<file path="src/rtl/ex_wb_stage_pkg.sv">
// Shared definitions for the execute-to-writeback stage: flag bit positions,
// branch condition encodings and the condition evaluator.
package ex_wb_stage_pkg;

    localparam int DATA_W_DEF = 16;
    localparam int REG_AW_DEF = 3;

    localparam int FLAG_S = 3;
    localparam int FLAG_Z = 2;
    localparam int FLAG_C = 1;
    localparam int FLAG_V = 0;

    localparam logic [2:0] COND_BE  = 3'b000;
    localparam logic [2:0] COND_BLT = 3'b001;
    localparam logic [2:0] COND_BLE = 3'b010;
    localparam logic [2:0] COND_BNE = 3'b011;
    localparam logic [2:0] COND_AL  = 3'b111;

    // Encodings 100..110 are reserved and never taken.
    function automatic logic cond_true(input logic [2:0] c, input logic [3:0] f);
        logic lt;
        lt = f[FLAG_S] ^ f[FLAG_V];
        case (c)
            COND_BE:  return f[FLAG_Z];
            COND_BLT: return lt;
            COND_BLE: return f[FLAG_Z] | lt;
            COND_BNE: return ~f[FLAG_Z];
            COND_AL:  return 1'b1;
            default:  return 1'b0;
        endcase
    endfunction

endpackage

</file>
<file path="src/rtl/ex_wb_stage_fifo.sv">
// Two-entry queue between execute and register-file writeback.
// Flush wins over a same-cycle push or pop; storage is cleared only by reset.
module wb_skid_fifo #(
    parameter int W = 20
) (
    input  logic         clk,
    input  logic         rst,
    input  logic         push,
    input  logic         pop,
    input  logic         flush,
    input  logic [W-1:0] wdata,
    output logic [W-1:0] rdata,
    output logic [1:0]   count
);

    logic [W-1:0] mem [2];
    logic         head;
    logic         tail;
    logic         push_ok;
    logic         pop_ok;

    assign push_ok = push && (count != 2'd2);
    assign pop_ok  = pop && (count != 2'd0);
    assign rdata   = mem[head];

    always_ff @(posedge clk) begin
        if (rst) begin
            mem[0] <= '0;
            mem[1] <= '0;
            head   <= 1'b0;
            tail   <= 1'b0;
            count  <= 2'd0;
        end else if (flush) begin
            head  <= 1'b0;
            tail  <= 1'b0;
            count <= 2'd0;
        end else begin
            if (push_ok) begin
                mem[tail] <= wdata;
                tail      <= ~tail;
            end
            if (pop_ok) begin
                head <= ~head;
            end
            case ({push_ok, pop_ok})
                2'b10:   count <= count + 2'd1;
                2'b01:   count <= count - 2'd1;
                default: count <= count;
            endcase
        end
    end

endmodule

</file>
<file path="src/rtl/ex_wb_stage.sv">
// Execute-to-writeback stage: queues results for the register file, owns the
// architectural S/Z/C/V register and evaluates branch conditions from it.
module ex_wb_stage
    import ex_wb_stage_pkg::*;
#(
    parameter int DATA_W = DATA_W_DEF,
    parameter int REG_AW = REG_AW_DEF
) (
    input  logic              clk,
    input  logic              rst,
    input  logic              in_valid,
    output logic              in_ready,
    input  logic [DATA_W-1:0] in_res,
    input  logic [3:0]        in_szcv,
    input  logic [REG_AW-1:0] in_rd,
    input  logic              in_we,
    input  logic              in_fe,
    input  logic              flush,
    output logic              out_valid,
    input  logic              out_ready,
    output logic [DATA_W-1:0] out_res,
    output logic [REG_AW-1:0] out_rd,
    output logic              out_we,
    output logic [3:0]        flags,
    input  logic [2:0]        cond,
    output logic              take
);

    localparam int PW = DATA_W + REG_AW + 1;

    logic [PW-1:0] head_entry;
    logic [1:0]    count;
    logic          push;
    logic          pop;
    logic          head_we;

    assign in_ready  = (count != 2'd2);
    assign out_valid = (count != 2'd0);
    assign push      = in_valid && in_ready;
    assign pop       = out_valid && out_ready;

    wb_skid_fifo #(.W(PW)) u_fifo (
        .clk   (clk),
        .rst   (rst),
        .push  (push),
        .pop   (pop),
        .flush (flush),
        .wdata ({in_res, in_rd, in_we}),
        .rdata (head_entry),
        .count (count)
    );

    assign {out_res, out_rd, head_we} = head_entry;
    assign out_we = head_we && out_valid;

    // Flags commit when the result is accepted, so a later flush cannot undo them.
    always_ff @(posedge clk) begin
        if (rst) begin
            flags <= 4'b0000;
        end else if (push && in_fe) begin
            flags <= in_szcv;
        end
    end

    assign take = cond_true(cond, flags);

endmodule

</file>
<file path="config.mk">
export PLATFORM = ihp-sg13g2
export DESIGN_NAME = ex_wb_stage
export DESIGN_NICKNAME = d
export VERILOG_FILES = /design/src/rtl/ex_wb_stage_pkg.sv /design/src/rtl/ex_wb_stage_fifo.sv /design/src/rtl/ex_wb_stage.sv
export SDC_FILE = /design/constraint.sdc
export NUM_CORES = 1
export LEC_CHECK = 0
export BUFFER_PORTS_ARGS = -buffer_cell sg13g2_buf_2
export CORE_ASPECT_RATIO = 0.7
export CORE_MARGIN = 20
export CORE_UTILIZATION = 35
export DETAILED_ROUTE_END_ITERATION = 16
export SETUP_SLACK_MARGIN = 0.15
export SLEW_MARGIN = 0
export SYNTH_ARGS = -nofsm -noshare
export SYNTH_HDL_FRONTEND = slang
export SYNTH_SLANG_ARGS = --single-unit
</file>
<file path="constraint.sdc">
create_clock -name clk -period 1.32 [get_ports clk]
set_input_delay 0.066 -clock clk [delete_from_list [all_inputs] [get_ports clk]]
set_output_delay 0.066 -clock clk [all_outputs]
set_load 0.05 [all_outputs]
</file>
<file path="ihp-sg13g2_excerpts/config.mk">
# Excerpt of ihp-sg13g2/config.mk
# A value set with ?= is a default, which the design's own settings replace.
export DONT_USE_CELLS += \
sg13g2_lgcp_1 \
sg13g2_sighold \
sg13g2_slgcp_1 \
sg13g2_dfrbp_2
export CORE_MARGIN ?= 17.5
export PLACE_DENSITY ?= 0.65
export MIN_ROUTING_LAYER    ?= Metal2
export MAX_ROUTING_LAYER    ?= Metal5
</file>
<file path="ihp-sg13g2_excerpts/tech.lef">
# Excerpt of ihp-sg13g2/lef/sg13g2_tech.lef
LAYER Metal1
  TYPE ROUTING ;
  DIRECTION HORIZONTAL ;
  PITCH 0.42 ;
  WIDTH 0.16 ;
END Metal1
LAYER Metal2
  TYPE ROUTING ;
  DIRECTION VERTICAL ;
  PITCH 0.48 ;
  WIDTH 0.20 ;
END Metal2
LAYER Metal3
  TYPE ROUTING ;
  DIRECTION HORIZONTAL ;
  PITCH 0.42 ;
  WIDTH 0.20 ;
END Metal3
LAYER Metal4
  TYPE ROUTING ;
  DIRECTION VERTICAL ;
  PITCH 0.48 ;
  WIDTH 0.20 ;
END Metal4
LAYER Metal5
  TYPE ROUTING ;
  DIRECTION HORIZONTAL ;
  PITCH 0.42 ;
  WIDTH 0.20 ;
END Metal5
# Excerpt of ihp-sg13g2/lef/sg13g2_stdcell.lef
SITE CoreSite
  CLASS CORE ;
  SIZE 0.48 BY 3.78 ;
END CoreSite
</file>
<file path="ihp-sg13g2_excerpts/setRC.tcl">
# Excerpt of ihp-sg13g2/setRC.tcl
# kohm/um and pF/um, for estimates until the routed wires are extracted.
set_layer_rc -layer Metal2 -resistance 2.53519E-03 -capacitance 1.69121E-04
set_layer_rc -layer Metal3 -resistance 1.54329E-03 -capacitance 1.82832E-04
set_layer_rc -layer Metal4 -resistance 6.31424E-04 -capacitance 1.66454E-04
set_layer_rc -layer Metal5 -resistance 6.84051E-04 -capacitance 8.57431E-05
set_wire_rc -signal -resistance 2.07259E-03 -capacitance 1.73072E-04
set_wire_rc -clock -resistance 2.48603E-03 -capacitance 1.44812E-04
</file>
<file path="ihp-sg13g2_excerpts/cells.lib">
/* An excerpt, not the whole library; the values are those that the flow read. Cells: for some kinds
   of gate, the type with the most total area after synthesis of run 1. Some cells of the worst
   setup path after layout of run 1 are included. Some of that path's arcs have their delay table,
   in full. Other cells, attributes and tables are omitted. */
/* ihp-sg13g2/lib/sg13g2_stdcell_typ_1p20V_25C.lib */
library (sg13g2_stdcell_typ_1p20V_25C) {
  delay_model : table_lookup;
  capacitive_load_unit (1,pf);
  leakage_power_unit : "1pW";
  time_unit : "1ns";
  voltage_unit : "1V";
  input_threshold_pct_fall : 50;
  input_threshold_pct_rise : 50;
  nom_temperature : 25;
  nom_voltage : 1.2;
  output_threshold_pct_fall : 50;
  output_threshold_pct_rise : 50;
  slew_lower_threshold_pct_fall : 20;
  slew_lower_threshold_pct_rise : 20;
  slew_upper_threshold_pct_fall : 80;
  slew_upper_threshold_pct_rise : 80;
  operating_conditions (sg13g2_stdcell_typ_1p20V_25C) {
    process : 1;
    temperature : 25;
    voltage : 1.2;
  }
  lu_table_template (TIMING_DELAY_7x7ds1) {
    variable_1 : input_net_transition;
    variable_2 : total_output_net_capacitance;
  }
  cell (sg13g2_a21oi_1) {
    area : 9.072;
    cell_leakage_power : 114.477;
    pin (Y) {
      direction : "output";
      function : "!((A1*A2)+B1)";
    }
    pin (A1) {
      direction : "input";
      capacitance : 0.00301392;
      rise_capacitance : 0.00298592;
      fall_capacitance : 0.00304192;
    }
    pin (A2) {
      direction : "input";
      capacitance : 0.00304949;
      rise_capacitance : 0.00309582;
      fall_capacitance : 0.00300316;
    }
    pin (B1) {
      direction : "input";
      capacitance : 0.00287829;
      rise_capacitance : 0.0029488;
      fall_capacitance : 0.00280779;
    }
  }
  cell (sg13g2_buf_1) {
    area : 7.2576;
    cell_leakage_power : 110.317;
    pin (X) {
      direction : "output";
      function : "A";
    }
    pin (A) {
      direction : "input";
      capacitance : 0.00226339;
      rise_capacitance : 0.00229273;
      fall_capacitance : 0.00223405;
    }
  }
  cell (sg13g2_dfrbpq_1) {
    area : 48.9888;
    cell_leakage_power : 510.516;
    pin (Q) {
      direction : "output";
      function : "IQ";
      timing () {
        related_pin : "CLK";
        timing_sense : non_unate;
        timing_type : rising_edge;
        cell_rise (TIMING_DELAY_7x7ds1) {
          index_1 ("0.0186, 0.0966, 0.174, 0.3294, 0.6408, 1.263, 2.5074");
          index_2 ("0.001, 0.0234, 0.039, 0.0648, 0.108, 0.18, 0.3");
          values ( \
            "0.156312, 0.221556, 0.264872, 0.336742, 0.456284, 0.655461, 0.98727", \
            "0.193883, 0.259702, 0.303134, 0.374646, 0.494267, 0.693571, 1.02603", \
            "0.219552, 0.28525, 0.328671, 0.400172, 0.519756, 0.718981, 1.05283", \
            "0.258003, 0.323679, 0.367198, 0.438686, 0.558207, 0.75734, 1.0894", \
            "0.313349, 0.378983, 0.422406, 0.494019, 0.613563, 0.812697, 1.14462", \
            "0.389671, 0.455303, 0.498808, 0.570266, 0.689911, 0.889149, 1.22102", \
            "0.492522, 0.55849, 0.601935, 0.673454, 0.793027, 0.992345, 1.32417" \
          );
        }
      }
    }
    pin (CLK) {
      direction : "input";
      capacitance : 0.00276968;
      rise_capacitance : 0.00296935;
      fall_capacitance : 0.00253673;
    }
    pin (D) {
      direction : "input";
      capacitance : 0.00141962;
      rise_capacitance : 0.00140953;
      fall_capacitance : 0.00142972;
    }
    pin (RESET_B) {
      direction : "input";
      capacitance : 0.00508666;
      rise_capacitance : 0.00509659;
      fall_capacitance : 0.00507838;
    }
    ff (IQ,IQN) {
      clear : "RESET_B'";
      clocked_on : "CLK";
      next_state : "D";
    }
  }
  cell (sg13g2_mux2_1) {
    area : 18.144;
    cell_leakage_power : 246.339;
    pin (X) {
      direction : "output";
      function : "(!S*A0)+(S*A1)";
    }
    pin (A0) {
      direction : "input";
      capacitance : 0.00278055;
      rise_capacitance : 0.00282301;
      fall_capacitance : 0.00273808;
    }
    pin (A1) {
      direction : "input";
      capacitance : 0.00288461;
      rise_capacitance : 0.0029269;
      fall_capacitance : 0.00284232;
    }
    pin (S) {
      direction : "input";
      capacitance : 0.00505031;
      rise_capacitance : 0.00509659;
      fall_capacitance : 0.00500403;
    }
  }
  cell (sg13g2_nand4_1) {
    area : 10.8864;
    pin (Y) {
      direction : "output";
      function : "!(A*B*C*D)";
      timing () {
        related_pin : "A";
        timing_sense : negative_unate;
        timing_type : combinational;
        cell_rise (TIMING_DELAY_7x7ds1) {
          index_1 ("0.0186, 0.0966, 0.174, 0.3294, 0.6408, 1.263, 2.5074");
          index_2 ("0.001, 0.0234, 0.039, 0.0648, 0.108, 0.18, 0.3");
          values ( \
            "0.0272544, 0.0907524, 0.133989, 0.205571, 0.324984, 0.524647, 0.856507", \
            "0.0525253, 0.133998, 0.17854, 0.250373, 0.369852, 0.569288, 0.901467", \
            "0.0650716, 0.168484, 0.217994, 0.292364, 0.412489, 0.611684, 0.943915", \
            "0.0814472, 0.222153, 0.284059, 0.370227, 0.497999, 0.699821, 1.03207", \
            "0.0997191, 0.299722, 0.383367, 0.49595, 0.649433, 0.870393, 1.21101", \
            "0.115788, 0.398111, 0.518628, 0.67223, 0.877459, 1.15124, 1.53689", \
            "0.120122, 0.51377, 0.687656, 0.911749, 1.19725, 1.56992, 2.06166" \
          );
        }
      }
    }
    pin (A) {
      direction : "input";
      capacitance : 0.00287103;
      rise_capacitance : 0.00290247;
      fall_capacitance : 0.00283958;
    }
    pin (B) {
      direction : "input";
      capacitance : 0.00301034;
      rise_capacitance : 0.00310698;
      fall_capacitance : 0.00291369;
    }
    pin (C) {
      direction : "input";
      capacitance : 0.00302907;
      rise_capacitance : 0.00313842;
      fall_capacitance : 0.00291972;
    }
    pin (D) {
      direction : "input";
      capacitance : 0.00299934;
      rise_capacitance : 0.00312127;
      fall_capacitance : 0.00287742;
    }
  }
  cell (sg13g2_nor2b_1) {
    area : 9.072;
    cell_leakage_power : 130.258;
    pin (Y) {
      direction : "output";
      function : "!(A+!B_N)";
    }
    pin (A) {
      direction : "input";
      capacitance : 0.00292348;
      rise_capacitance : 0.00299738;
      fall_capacitance : 0.00284958;
    }
    pin (B_N) {
      direction : "input";
      capacitance : 0.00226593;
      rise_capacitance : 0.00229613;
      fall_capacitance : 0.00223574;
    }
  }
}
</file>
-- Word-level counts from Yosys, hierarchy flattened
Memories as Yosys holds them, arrays and structs flattened. A register that Yosys moved wholly into a read port is not among the register bits.
Cells that the tools add are included.
- register bits: 8
- memories: 1
- bits of input ports: 33
- bits in writable memories: 40
- output and inout bits: 27
- word-level logic and storage cells: 43
- memory list (memory ; depth ; width ; rd ports ; clocked after memory_dff ; wr ports ; line ; text):
    u_fifo.mem ; 2 ; 20 ; 1 ; 1 ; 2 ; ex_wb_stage_fifo.sv:16 ; logic [W-1:0] mem [2];
- add/subtract/negate cells: 2
- bitwise gates (word level): 5
- equality and inequality tests: 7
- muxes and demuxes: 13
- reduce and logical (&&, ||, !) cells: 11
- operators by type and width (operator ; number):
    $mux 20 ; 1
    $reduce_or 20->1 ; 1
    $mux 1 ; 10
    $eq 3x2->1 const B ; 2
    $logic_and 1x1->1 ; 6
    $pmux 1 s5 ; 1
    $pmux 2 s2 ; 1
    $reduce_bool 2->1 ; 2
    $eq 3x1->1 const B ; 1
    $eq 3x3->1 const B ; 1
    $logic_not 3->1 ; 1
    $not 1->1 ; 3
    $add 2x1->2 const B ; 1
    $eq 2x1->1 const B ; 1
    $eq 2x2->1 const B ; 1
    $ne 2x2->1 const B ; 1
    $reduce_or 2->1 ; 1
    $sub 2x1->2 const B ; 1
    $or 1x1->1 ; 1
    $xor 1x1->1 ; 1

-- Depth between registers and ports, before layout
Gate-level depths: netlist of run 1.
- depth after elaboration: 9
- gate-level depth with buffers: 6
- depth with buffers taken out: 4

-- Hierarchy
A second synthesis of run 1 with hierarchy kept.
- cells, all modules: 216
- area, all modules: 4536.0 um2
- by module, submodules not included (module ; instances ; seq. area each (um2) ; area each (um2) ; cells an instance):
    wb_skid_fifo ; 1 ; 2204.5 ; 4017.1 ; 182
    ex_wb_stage ; 1 ; 196.0 ; 518.9 ; 34

-- Least setup slack after synthesis of run 1
OpenSTA, ideal clock, no wires.
- path type: flip-flop to output port
- start point: register flags[3]
- end point: output take
- stages on the path, launching flop included: 4
- required time: 1.254 ns
- data arrival time: 1.126 ns
- path buffers: 0
- setup slack: 0.128 ns
- cells stage by stage: dfrbpq_1 > xor2_1 > a21oi_1 > a221oi_1
- cells in the longest elaborated chain, start to end: 3
- RTL lines (item ; line ; text):
    start, declared ; ex_wb_stage.sv:24 ; output logic [3:0] flags,
    start signal, assigned ; ex_wb_stage.sv:61 ; flags <= in_szcv;
    $xor 1x1->1 * ; ex_wb_stage_pkg.sv:22 ; lt = f[FLAG_S] ^ f[FLAG_V];
    $or 1x1->1 ; ex_wb_stage_pkg.sv:26 ; COND_BLE: return f[FLAG_Z] | lt;
    $pmux 1 s5 * ; ex_wb_stage_pkg.sv:23 ; case (c)
    end, declared ; ex_wb_stage.sv:26 ; output logic take
Mark *: on every way between the ends. The rest lies on a longest branch, timed or not.

-- Use of the excerpt's cells after synthesis of run 1
- cells by type (cell type ; number ; area of all instances (um2)):
    dfrbpq_1 ; 49 ; 2400.5
    mux2_1 ; 65 ; 1179.4
    nor2b_1 ; 50 ; 453.6
    buf_1 ; 9 ; 65.3
    a21oi_1 ; 7 ; 63.5
    nand4_1 ; 1 ; 10.9
    other types (16) ; 34 ; 328.4
    total ; 215 ; 4501.5

-- Slew, load and delay along the final worst setup path of run 1
With extracted wires. A load is pins plus wire; the timer also models wire resistance, so a delay can differ from the table's value at that load.
- path type: flip-flop to flip-flop
- launch clock arrival: 0.2280 ns
- arcs (cell type ; timing arc ; edges ; wire delay to the input (ns) ; slew at the input (ns) ; load (pF) ; arc delay (ns) ; arrival at the output (ns)):
    dfrbpq_1 ; CLK to Q ; rise to rise ; 0.0000 ; 0.0489 ; 0.0259 ; 0.2430 ; 0.4710
    nor2b_2 ; B_N to Y ; rise to rise ; 0.0002 ; 0.1108 ; 0.0125 ; 0.1551 ; 0.6264
    inv_1 ; A to Y ; rise to fall ; 0.0001 ; 0.0776 ; 0.0176 ; 0.0878 ; 0.7143
    nand4_1 ; A to Y ; fall to rise ; 0.0001 ; 0.0718 ; 0.0040 ; 0.0546 ; 0.7690
    buf_2 ; A to X ; rise to rise ; 0.0000 ; 0.0438 ; 0.0169 ; 0.0925 ; 0.8615
    buf_2 ; A to X ; rise to rise ; 0.0002 ; 0.0452 ; 0.0569 ; 0.1526 ; 1.0142
    mux2_1 ; S to X ; rise to fall ; 0.0019 ; 0.1225 ; 0.0039 ; 0.1877 ; 1.2038
- data arrival time: 1.2038 ns
- required time: 1.4328 ns
- setup slack: 0.2290 ns

==> results of run 1 <==
[Yosys cell counts]
| library cell | count | area [sq um] |
|---|---|---|
| a21o_1 | 1 | 12.7 |
| a21oi_1 | 7 | 63.5 |
| a221oi_1 | 1 | 14.5 |
| and2_1 | 2 | 18.1 |
| and3_1 | 1 | 12.7 |
| buf_1 | 9 | 65.3 |
| buf_2 | 4 | 36.3 |
| buf_4 | 2 | 29.0 |
| dfrbpq_1 | 49 | 2400 |
| inv_1 | 5 | 27.2 |
| mux2_1 | 65 | 1180 |
| nand2b_1 | 2 | 18.1 |
| nand3_1 | 1 | 9.07 |
| nand3b_1 | 2 | 25.4 |
| nand4_1 | 1 | 10.9 |
| nor2_1 | 4 | 29.0 |
| nor2b_1 | 50 | 454 |
| o21ai_1 | 3 | 27.2 |
| or2_1 | 2 | 18.1 |
| or4_1 | 1 | 14.5 |
| tiehi | 1 | 7.26 |
| xor2_1 | 2 | 29.0 |
[registers in the layout, summed over array words and instances (netlist names), named ones only]
register,cells
u_fifo.count,2
u_fifo.head,1
u_fifo.tail,1
u_fifo.mem,40
flags,4
[layer usage]
layer   global-route usage  vias up
Metal5                   0        -
Metal4                   0        0
Metal3              0.0876        6
Metal2               0.100      690
Metal1                   -      967
[stage by stage]
step / worst slack (ns) / power (mW)
2_1_floorplan: 0.204 / 2.31
3_3_place_gp: 0.215 / 2.41
3_5_place_dp: 0.179 / 2.41
4_1_cts: 0.155 / 3.01
5_1_grt: 0.157 / 3.08
6_report: 0.229 / 2.98
[final timing paths]
kind / start / to / cells past startpoint
worst min-delay path: in_res[2] / u_fifo.mem[0][6] / 2
worst min register to register: u_fifo.tail / u_fifo.tail / 2
worst max-delay path: u_fifo.count[1] / u_fifo.mem[1][19] / 6
worst max register to register: u_fifo.count[1] / u_fifo.mem[1][19] / 6
[worst reg2reg max path, delay by kind of cell (launching register included)]
family | cells | stage delay [ns]
and+or+nand+nor | 2 | 0.21
DFF | 1 | 0.24
muxes | 1 | 0.19
buffers and inverters | 3 | 0.33
[cell type report]
cell class                 count  area [sq um]
inverter                       5          27.2
clock buffer                   9           131
tie                           49           356
clock inverter                 7          38.1
sequential                    49          2410
timing repair buffer          78           699
fill                         765          6680
multi-input combinational    145          1940
[timing repair]
item | 4_1_cts | 5_1_grt
pin swaps | 0 | 1
endpoints found under the hold margin | 0 | 1
hold buffers | 0 | 1
resized for setup | 1 | 3
endpoints found under the setup margin | 14 | 38
setup buffers | 0 | 2
[cells by family (layout without fill, tap and decap cells)]
logic type / after synthesis / in the layout / synth area share
flip-flops: 49 / 49 / 0.533
buffers and inverters: 20 / 99 / 0.0351
AO/OA/AOI/OAI: 12 / 12 / 0.0262
XOR/XNOR: 2 / 2 / 0.00645
AND/OR/NAND/NOR: 66 / 66 / 0.135
multiplexers: 65 / 65 / 0.262
other: 1 / 49 / 0.00161
[layout by cell type (no fill, tap or decap), types with 2 or more instances in the layout]
cell,count
buf_4,10
tiehi,49
or2_1,2
nand2b_1,2
o21ai_1,3
mux2_1,65
buf_1,12
a21oi_1,7
nor2_1,4
nor2b_1,49
inv_1,12
buf_2,64
dfrbpq_2,3
nand3b_1,2
xor2_1,2
dfrbpq_1,46
and2_1,2
[power by group through the flow]
stage	Clock [mW]	Sequential [mW]	Combinational, mW
global placement	0	2.11	0.299
detailed placement	0	2.11	0.300
finish	0.600	2.08	0.301
global route	0.673	2.08	0.327
floorplan	0	2.11	0.200
CTS	0.628	2.08	0.301
==> out/summary.txt, run 1 <==
Final Max Tran Viols - 0
worst slew pin tran - 0.232 ns
# diodes - 0
DR vias - 1663
Setup crit start kind - register
Seq cells post-synth - 49
Iter 0 DRT Violations - 67
Critical Path Most Common Cell - buf_2
Max clock buf depth - 2
uppermost routed layer - Metal4
Die Y - 135 um
ratio of cells with drive above 1 in the final layout - 0.228
Pleak - 439 nW
FP Rows - 24
Peak supply drop - 0.00655 V
crit-path max cell delay - 0.24 ns
crit path cell chain - nor2b_2 -> inv_1 -> nand4_1 -> buf_2 -> buf_2 -> mux2_1
max cap viols - 0
RePlAce Congestion - 0.538
routed len/inst - 23.0 um
Clk pwr share - 0.201
grt ovf - 0
Hold Crit Class - input port to register
RSZ-0062 raised after global routing - false
Metal4 wire len - 56 um
fin crit share - 0.827
Final Instance Area - 0.00560 sq mm
CP Max Fanout - 8
final WL - 7.86 mm
Worst EP required - 1.43 ns
Seq/Total Area, Yosys - 0.533
Worst EP arrival - 1.20 ns
global-route wire length before repair - 12.1 mm
number of antenna violations at the first check in global routing - 0
Worst slew margin - 0.907
Fin. Hold Viols - 0
final hold slack - 0.0329 ns
vias per cell - 4.86
final core occ - 0.456
I/O Pins - 60
CTS Buf Count - 9
Final TNS setup - 0 ns
Worst-Skew Late Latency - 0.23 ns
placed cell count - 323
NetSw - 516 uW
Sequential Power Share - 0.698
worst path bufs/invs - 3
yosys warns - 1
Worst Skew - 0.00649 ns
mapped cell area - 0.00450 sq mm
status - complete, no violations
starting density of the core - 0.367
fin cells - 342
post-layout net count - 370
Metal3 Wirelength - 3.95 mm
Worst-path clk slew - 0.05 ns
Post-Syn Instances - 215
Sink Count - 49
Die ar. - 0.0237 sq mm
Largest delay share family, worst path - buffers and inverters
htree depth - 3
setup violators final - 0
number of global-route vias before repair - 1903
wl on Metal2 - 3.85 mm
Crit Path Category - register to register
max frequency - 917 MHz
Tot GR Track Use - 0.0466
number of remaining DRC errors - 0
DP HPWL - 6.21 mm
P&R area growth vs syn - 24.3%
P per Cell Area - 533 mW/mm^2
pin count of the biggest net entering global routing - 9
reg-to-reg slack, setup - 0.23 ns
# port buffers - 59
Post-DP Area - 0.00538 sq mm
DRT antenna net count - 0
post-layout min period - 1.09 ns
syn_area_per_cell - 20.9 sq um
internal power - 2.47 mW
TritonRoute pass-1 iters - 4
number of distinct library cells after synthesis - 22
max-fanout violation count - 0
combinational power share - 0.101
CTS root buffer - buf_4
die span in x - 176 um
Switching Share - 0.173
Tapcells - 0
CORE AREA - 0.0123 sq mm
CTS tree - done
CP Capture Type - register
CP max-delay cell - dfrbpq_1
Note: power is estimated with default switching activity, not from simulation.
==> inputs of run 2 (changes only) <==
Settings changed: ABC_AREA set to 1.
Clock period 1.32 ns to 1.1 ns, I/O delays scaled along.
==> out/summary.txt, run 2 <==
vias per cell - 4.93
CP Max Fanout - 8
number of global-route vias before repair - 2314
Tapcells - 0
Setup crit start kind - register
Worst-Skew Late Latency - 0.24 ns
Die Y - 134 um
yosys warns - 1
Seq cells post-synth - 49
Worst EP arrival - 0.90 ns
Max clock buf depth - 2
commonest cells in the netlist - nand2_1, dfrbpq_1, nand3_1
Metal4 wire len - 70 um
starting density of the core - 0.364
Hold Crit Class - input port to register
pre-CTS setup slack - 0.0745 ns
DR vias - 2138
status - complete, no violations
global-route wire length before repair - 14.5 mm
CTS root buffer - buf_4
setup violators final - 0
final core occ - 0.512
Worst Skew - 0.00318 ns
crit-path max cell delay - 0.26 ns
placed cell count - 384
dominant synthesized flop cell - dfrbpq_1
CP max-delay cell - dfrbpq_2
post-layout net count - 462
syn_area_per_cell - 16.3 sq um
die span in x - 174 um
TritonRoute pass-1 iters - 4
final worst setup slack - 0.141 ns
Worst slew margin - 0.936
CTS tree - done
worst slew pin tran - 0.160 ns
mapped cell area - 0.00442 sq mm
number of distinct library cells after synthesis - 23
Yosys top cell area share - 0.544
Critical Path Most Common Cell - buf_8
worst path bufs/invs - 2
htree depth - 3
most common cell after layout, fill and taps aside - nand2_1
routed len/inst - 21.1 um
Peak supply drop - 0.00429 V
final hold slack - 0.0325 ns
max frequency - 1040 MHz
Largest delay share family, worst path - flip-flops
Fin. Hold Viols - 0
FP Rows - 24
DP HPWL - 6.83 mm
number of antenna violations at the first check in global routing - 0
CTS Buf Count - 9
# diodes - 0
Worst EP required - 1.04 ns
Tot GR Track Use - 0.0549
CP Capture Type - output port
RSZ-0062 raised after global routing - true
P per Cell Area - 592 mW/mm^2
DRT antenna net count - 0
Final Max Tran Viols - 0
Final TNS setup - 0 ns
top cells by area, synth - dfrbpq_1, nand2_1, nand3_1
final WL - 9.18 mm
count leader, synth - nand2_1
Die ar. - 0.0233 sq mm
ratio of cells with drive above 1 in the final layout - 0.237
wl on Metal2 - 5.03 mm
max-fanout violation count - 0
Seq/Total Area, Yosys - 0.544
Post-Syn Instances - 271
Sink Count - 49
max cap viols - 0
CORE AREA - 0.0121 sq mm
Pleak - 404 nW
I/O Pins - 60
post-layout min period - 0.959 ns
P&R area growth vs syn - 41.0%
fin cells - 434
crit path cell chain - buf_8 -> mux2_2 -> buf_8
RePlAce Congestion - 0.510
number of flip-flops in the largest register - 40
commonest non-fill, non-tap cells in the layout - nand2_1, tiehi, buf_2
grt ovf - 0
largest reg by FF count - u_fifo.mem
Crit Path Category - register to output port
# port buffers - 59
Yosys top cell by area - dfrbpq_1
Iter 0 DRT Violations - 70
Largest regs - u_fifo.mem (40), flags (4), u_fifo.count (2)
pin count of the biggest net entering global routing - 9
Metal3 Wirelength - 4.08 mm
fin crit share - 0.872
FILL cells - 734
Worst-path clk slew - 0.05 ns
number of remaining DRC errors - 0
==> run 2: changes by cell type after synthesis, moves of 3 or more <==
cell,change
nand2b_1,+3
nor2_1,+10
inv_1,+3
buf_1,-3
mux2_1,-46
nand2_1,+98
nand3_1,+41
inv_2,+3
a21oi_1,-4
buf_8,+4
nor2b_1,-48
==> run 2: timing repair <==
item	CTS	global route
pin swaps	3	5
endpoints found under the setup margin	59	66
hold buffers	20	0
endpoints found under the hold margin	34	0
resized for setup	37	25
setup buffers	6	8
==> run 2: path summary, 6_finish.rpt <==
| path | from | endpoint | slack [ns] | cells past startpoint |
|---|---|---|---|---|
| worst max-delay path | register | out_res[9] | 0.14 | 3 |
| worst min register to register | u_fifo.head | register | 0.29 | 1 |
| worst max register to register | u_fifo.count[0] | u_fifo.tail | 0.19 | 8 |
| worst min-delay path | flush | u_fifo.count[1] | 0.03 | 4 |
==> run 2: through the flow <==
stage          power (mW)  cell area (sq um)
6_report             3.69               6230
5_1_grt              3.81               6230
4_1_cts              3.67               6020
3_5_place_dp         2.88               5310
3_3_place_gp         2.87               5310
2_1_floorplan        2.75               4780
==> run 2: area by class of cell <==
class,instances,area [sq um],share of cell area
clock inverter,7,38.1,0.00612
multi-input combinational,196,1790,0.287
clock buffer,9,131,0.0210
timing repair buffer,113,1430,0.229
tie,49,356,0.0571
inverter,11,76.2,0.0122
sequential,49,2410,0.387
==> run 2: kinds of logic (layout without fill, tap and decap cells) <==
| family | after synthesis | after routing | share of synthesized area |
|---|---|---|---|
| flip-flops | 49 | 49 | 0.544 |
| AND/OR/NAND/NOR | 168 | 168 | 0.302 |
| buffers and inverters | 25 | 140 | 0.0542 |
| other | 1 | 49 | 0.00164 |
| multiplexers | 19 | 19 | 0.0781 |
| AO/OA/AOI/OAI | 8 | 8 | 0.0177 |
| XOR/XNOR | 1 | 1 | 0.00329 |
==> run 2: power by group <==
part | internal, mW | switching (mW) | total (mW)
Sequential | 2.48 | 0.0236 | 2.50
Combinational | 0.208 | 0.237 | 0.445
Clock | 0.321 | 0.416 | 0.737
Total | 3.01 | 0.676 | 3.69
==> run 2: metal layers <==
metal / part of all wire / up-vias / GRT usage
Metal5: 0 / - / 0
Metal4: 0.0076 / 0 / 0
Metal3: 0.44 / 20 / 0.0918
Metal2: 0.55 / 933 / 0.133
Metal1: - / 1185 / -
==> run 2: worst register-to-register path, stage by stage (launching register included) <==
cell and delay (ns):
dfrbpq_2 0.21, inv_4 0.04, a21oi_2 0.11, buf_1 0.10, buf_1 0.07, buf_1 0.07
buf_1 0.07, buf_1 0.07, o21ai_1 0.05
==> inputs of run 3 (changes only) <==
Settings changed: CORE_UTILIZATION 35 to 50, PLACE_DENSITY set to 0.76.
Clock period 1.1 ns to 1 ns, I/O delays scaled along.
==> out/summary.txt, run 3 (same netlist as run 2, synthesis figures left out) <==
Largest regs - u_fifo.mem (40), flags (4), u_fifo.count (2)
RSZ-0062 raised after global routing - true
pin count of the biggest net entering global routing - 9
Final Max Tran Viols - 0
most common cell after layout, fill and taps aside - nand2_2
CP Capture Type - output port
Die ar. - 0.0181 sq mm
CTS tree - done
Setup crit start kind - register
number of antenna violations at the first check in global routing - 0
TritonRoute pass-1 iters - 4
# port buffers - 59
max-fanout violation count - 0
CP Max Fanout - 8
Metal4 wire len - 211 um
Die Y - 119 um
htree depth - 3
CTS Buf Count - 9
DP HPWL - 6.57 mm
final WL - 9.87 mm
Post-DP Area - 0.00537 sq mm
placed cell count - 383
die span in x - 152 um
hold_sp - in_rd[1]
FP Rows - 20
Crit Path Category - register to output port
wl on Metal2 - 5.64 mm
global-route wire length before repair - 14.7 mm
pre-CTS setup slack - 0.000999 ns
Worst EP required - 0.95 ns
CTS root buffer - buf_4
hold path depth - 3
post-layout net count - 463
number of remaining DRC errors - 0
Fin. Hold Viols - 0
DR vias - 2213
Peak supply drop - 0.00800 V
Hold Crit Class - input port to register
max cap viols - 0
P&R area growth vs syn - 53.2%
RePlAce Congestion - 0.543
vias per cell - 5.09
Iter 0 DRT Violations - 85
commonest non-fill, non-tap cells in the layout - nand2_2, tiehi, dfrbpq_1
setup violators final - 0
status - complete, no violations
worst r2r dst - u_fifo.mem[0][2]
P per Cell Area - 605 mW/mm^2
fin cells - 435
final core occ - 0.800
max frequency - 1070 MHz
starting density of the core - 0.522
Worst slew margin - 0.926
Worst EP arrival - 0.89 ns
number of global-route vias before repair - 2339
Sink Count - 49
final worst setup slack - 0.0625 ns
# diodes - 0
largest reg by FF count - u_fifo.mem
CORE AREA - 0.00846 sq mm
final hold slack - 0.0197 ns
r2r startpoint - u_fifo.count[0]
Final Instance Area - 0.00677 sq mm
Metal3 Wirelength - 4.02 mm
Worst-Skew Late Latency - 0.23 ns
Pleak - 172 nW
I/O Pins - 60
grt ovf - 0
Power Total - 4.10 mW
Worst Skew - 0.00314 ns
Worst-path clk slew - 0.05 ns
Final TNS setup - 0 ns
Hold EP - u_fifo.mem[1][2]
post-layout min period - 0.938 ns
worst slew pin tran - 0.185 ns
routed len/inst - 22.7 um
reg-to-reg slack, setup - 0.11 ns
Max clock buf depth - 2
ratio of cells with drive above 1 in the final layout - 0.386
Tot GR Track Use - 0.0719
number of flip-flops in the largest register - 40
fin crit share - 0.938
Tapcells - 0
DRT antenna net count - 0
R2R cell count - 7
run 3: area by class of cell:
class                   count  area [sq um]
repair buffers            114          1740
clock buffers               9           131
flip-flops and latches     49          2410
tie cells                  49           356
multi-input cells         196          1990
clock inverters             7          38.1
fillers                   320          1690
inverters                  11          99.8
run 3: critical path: stages, from the launching register on:
cell	delay, ns
dfrbpq_2	0.25
buf_8	0.12
mux2_1	0.18
buf_4	0.11
run 3: power breakdown:
part	total [mW]	internal, mW	switching, mW
logic	0.547	0.258	0.290
clock network	0.792	0.353	0.439
registers	2.76	2.73	0.0251
total	4.10	3.34	0.754
run 3: routing by layer:
metal	up-vias	share of wire	GRT usage
Metal5	-	0	0
Metal2	972	0.57	0.184
Metal3	52	0.41	0.113
Metal1	1189	-	-
Metal4	0	0.021	0
run 3: worst max-delay path by stage:
stage / from / slack [ns] / depth (start not counted) / end
final: register / 0.06 / 3 / out_res[14]
after global routing: register / 0.02 / 3 / out_res[14]
after CTS: register / 0.05 / 3 / out_res[8]
after detailed placement: u_fifo.count[0] / 0.001 / 7 / u_fifo.mem[1][4]
after global placement: u_fifo.count[0] / 0.04 / 7 / u_fifo.mem[0][8]
after floorplan: u_fifo.count[0] / 0.17 / 7 / flags[3]
run 3: repair_timing:
action / in CTS / in global routing
pin swaps: 4 / 17
endpoints found under the setup margin: 62 / 71
gates cloned: 0 / 0
endpoints found under the hold margin: 34 / 1
setup buffers: 11 / 6
hold buffers: 18 / 1
gates resized for setup: 50 / 81
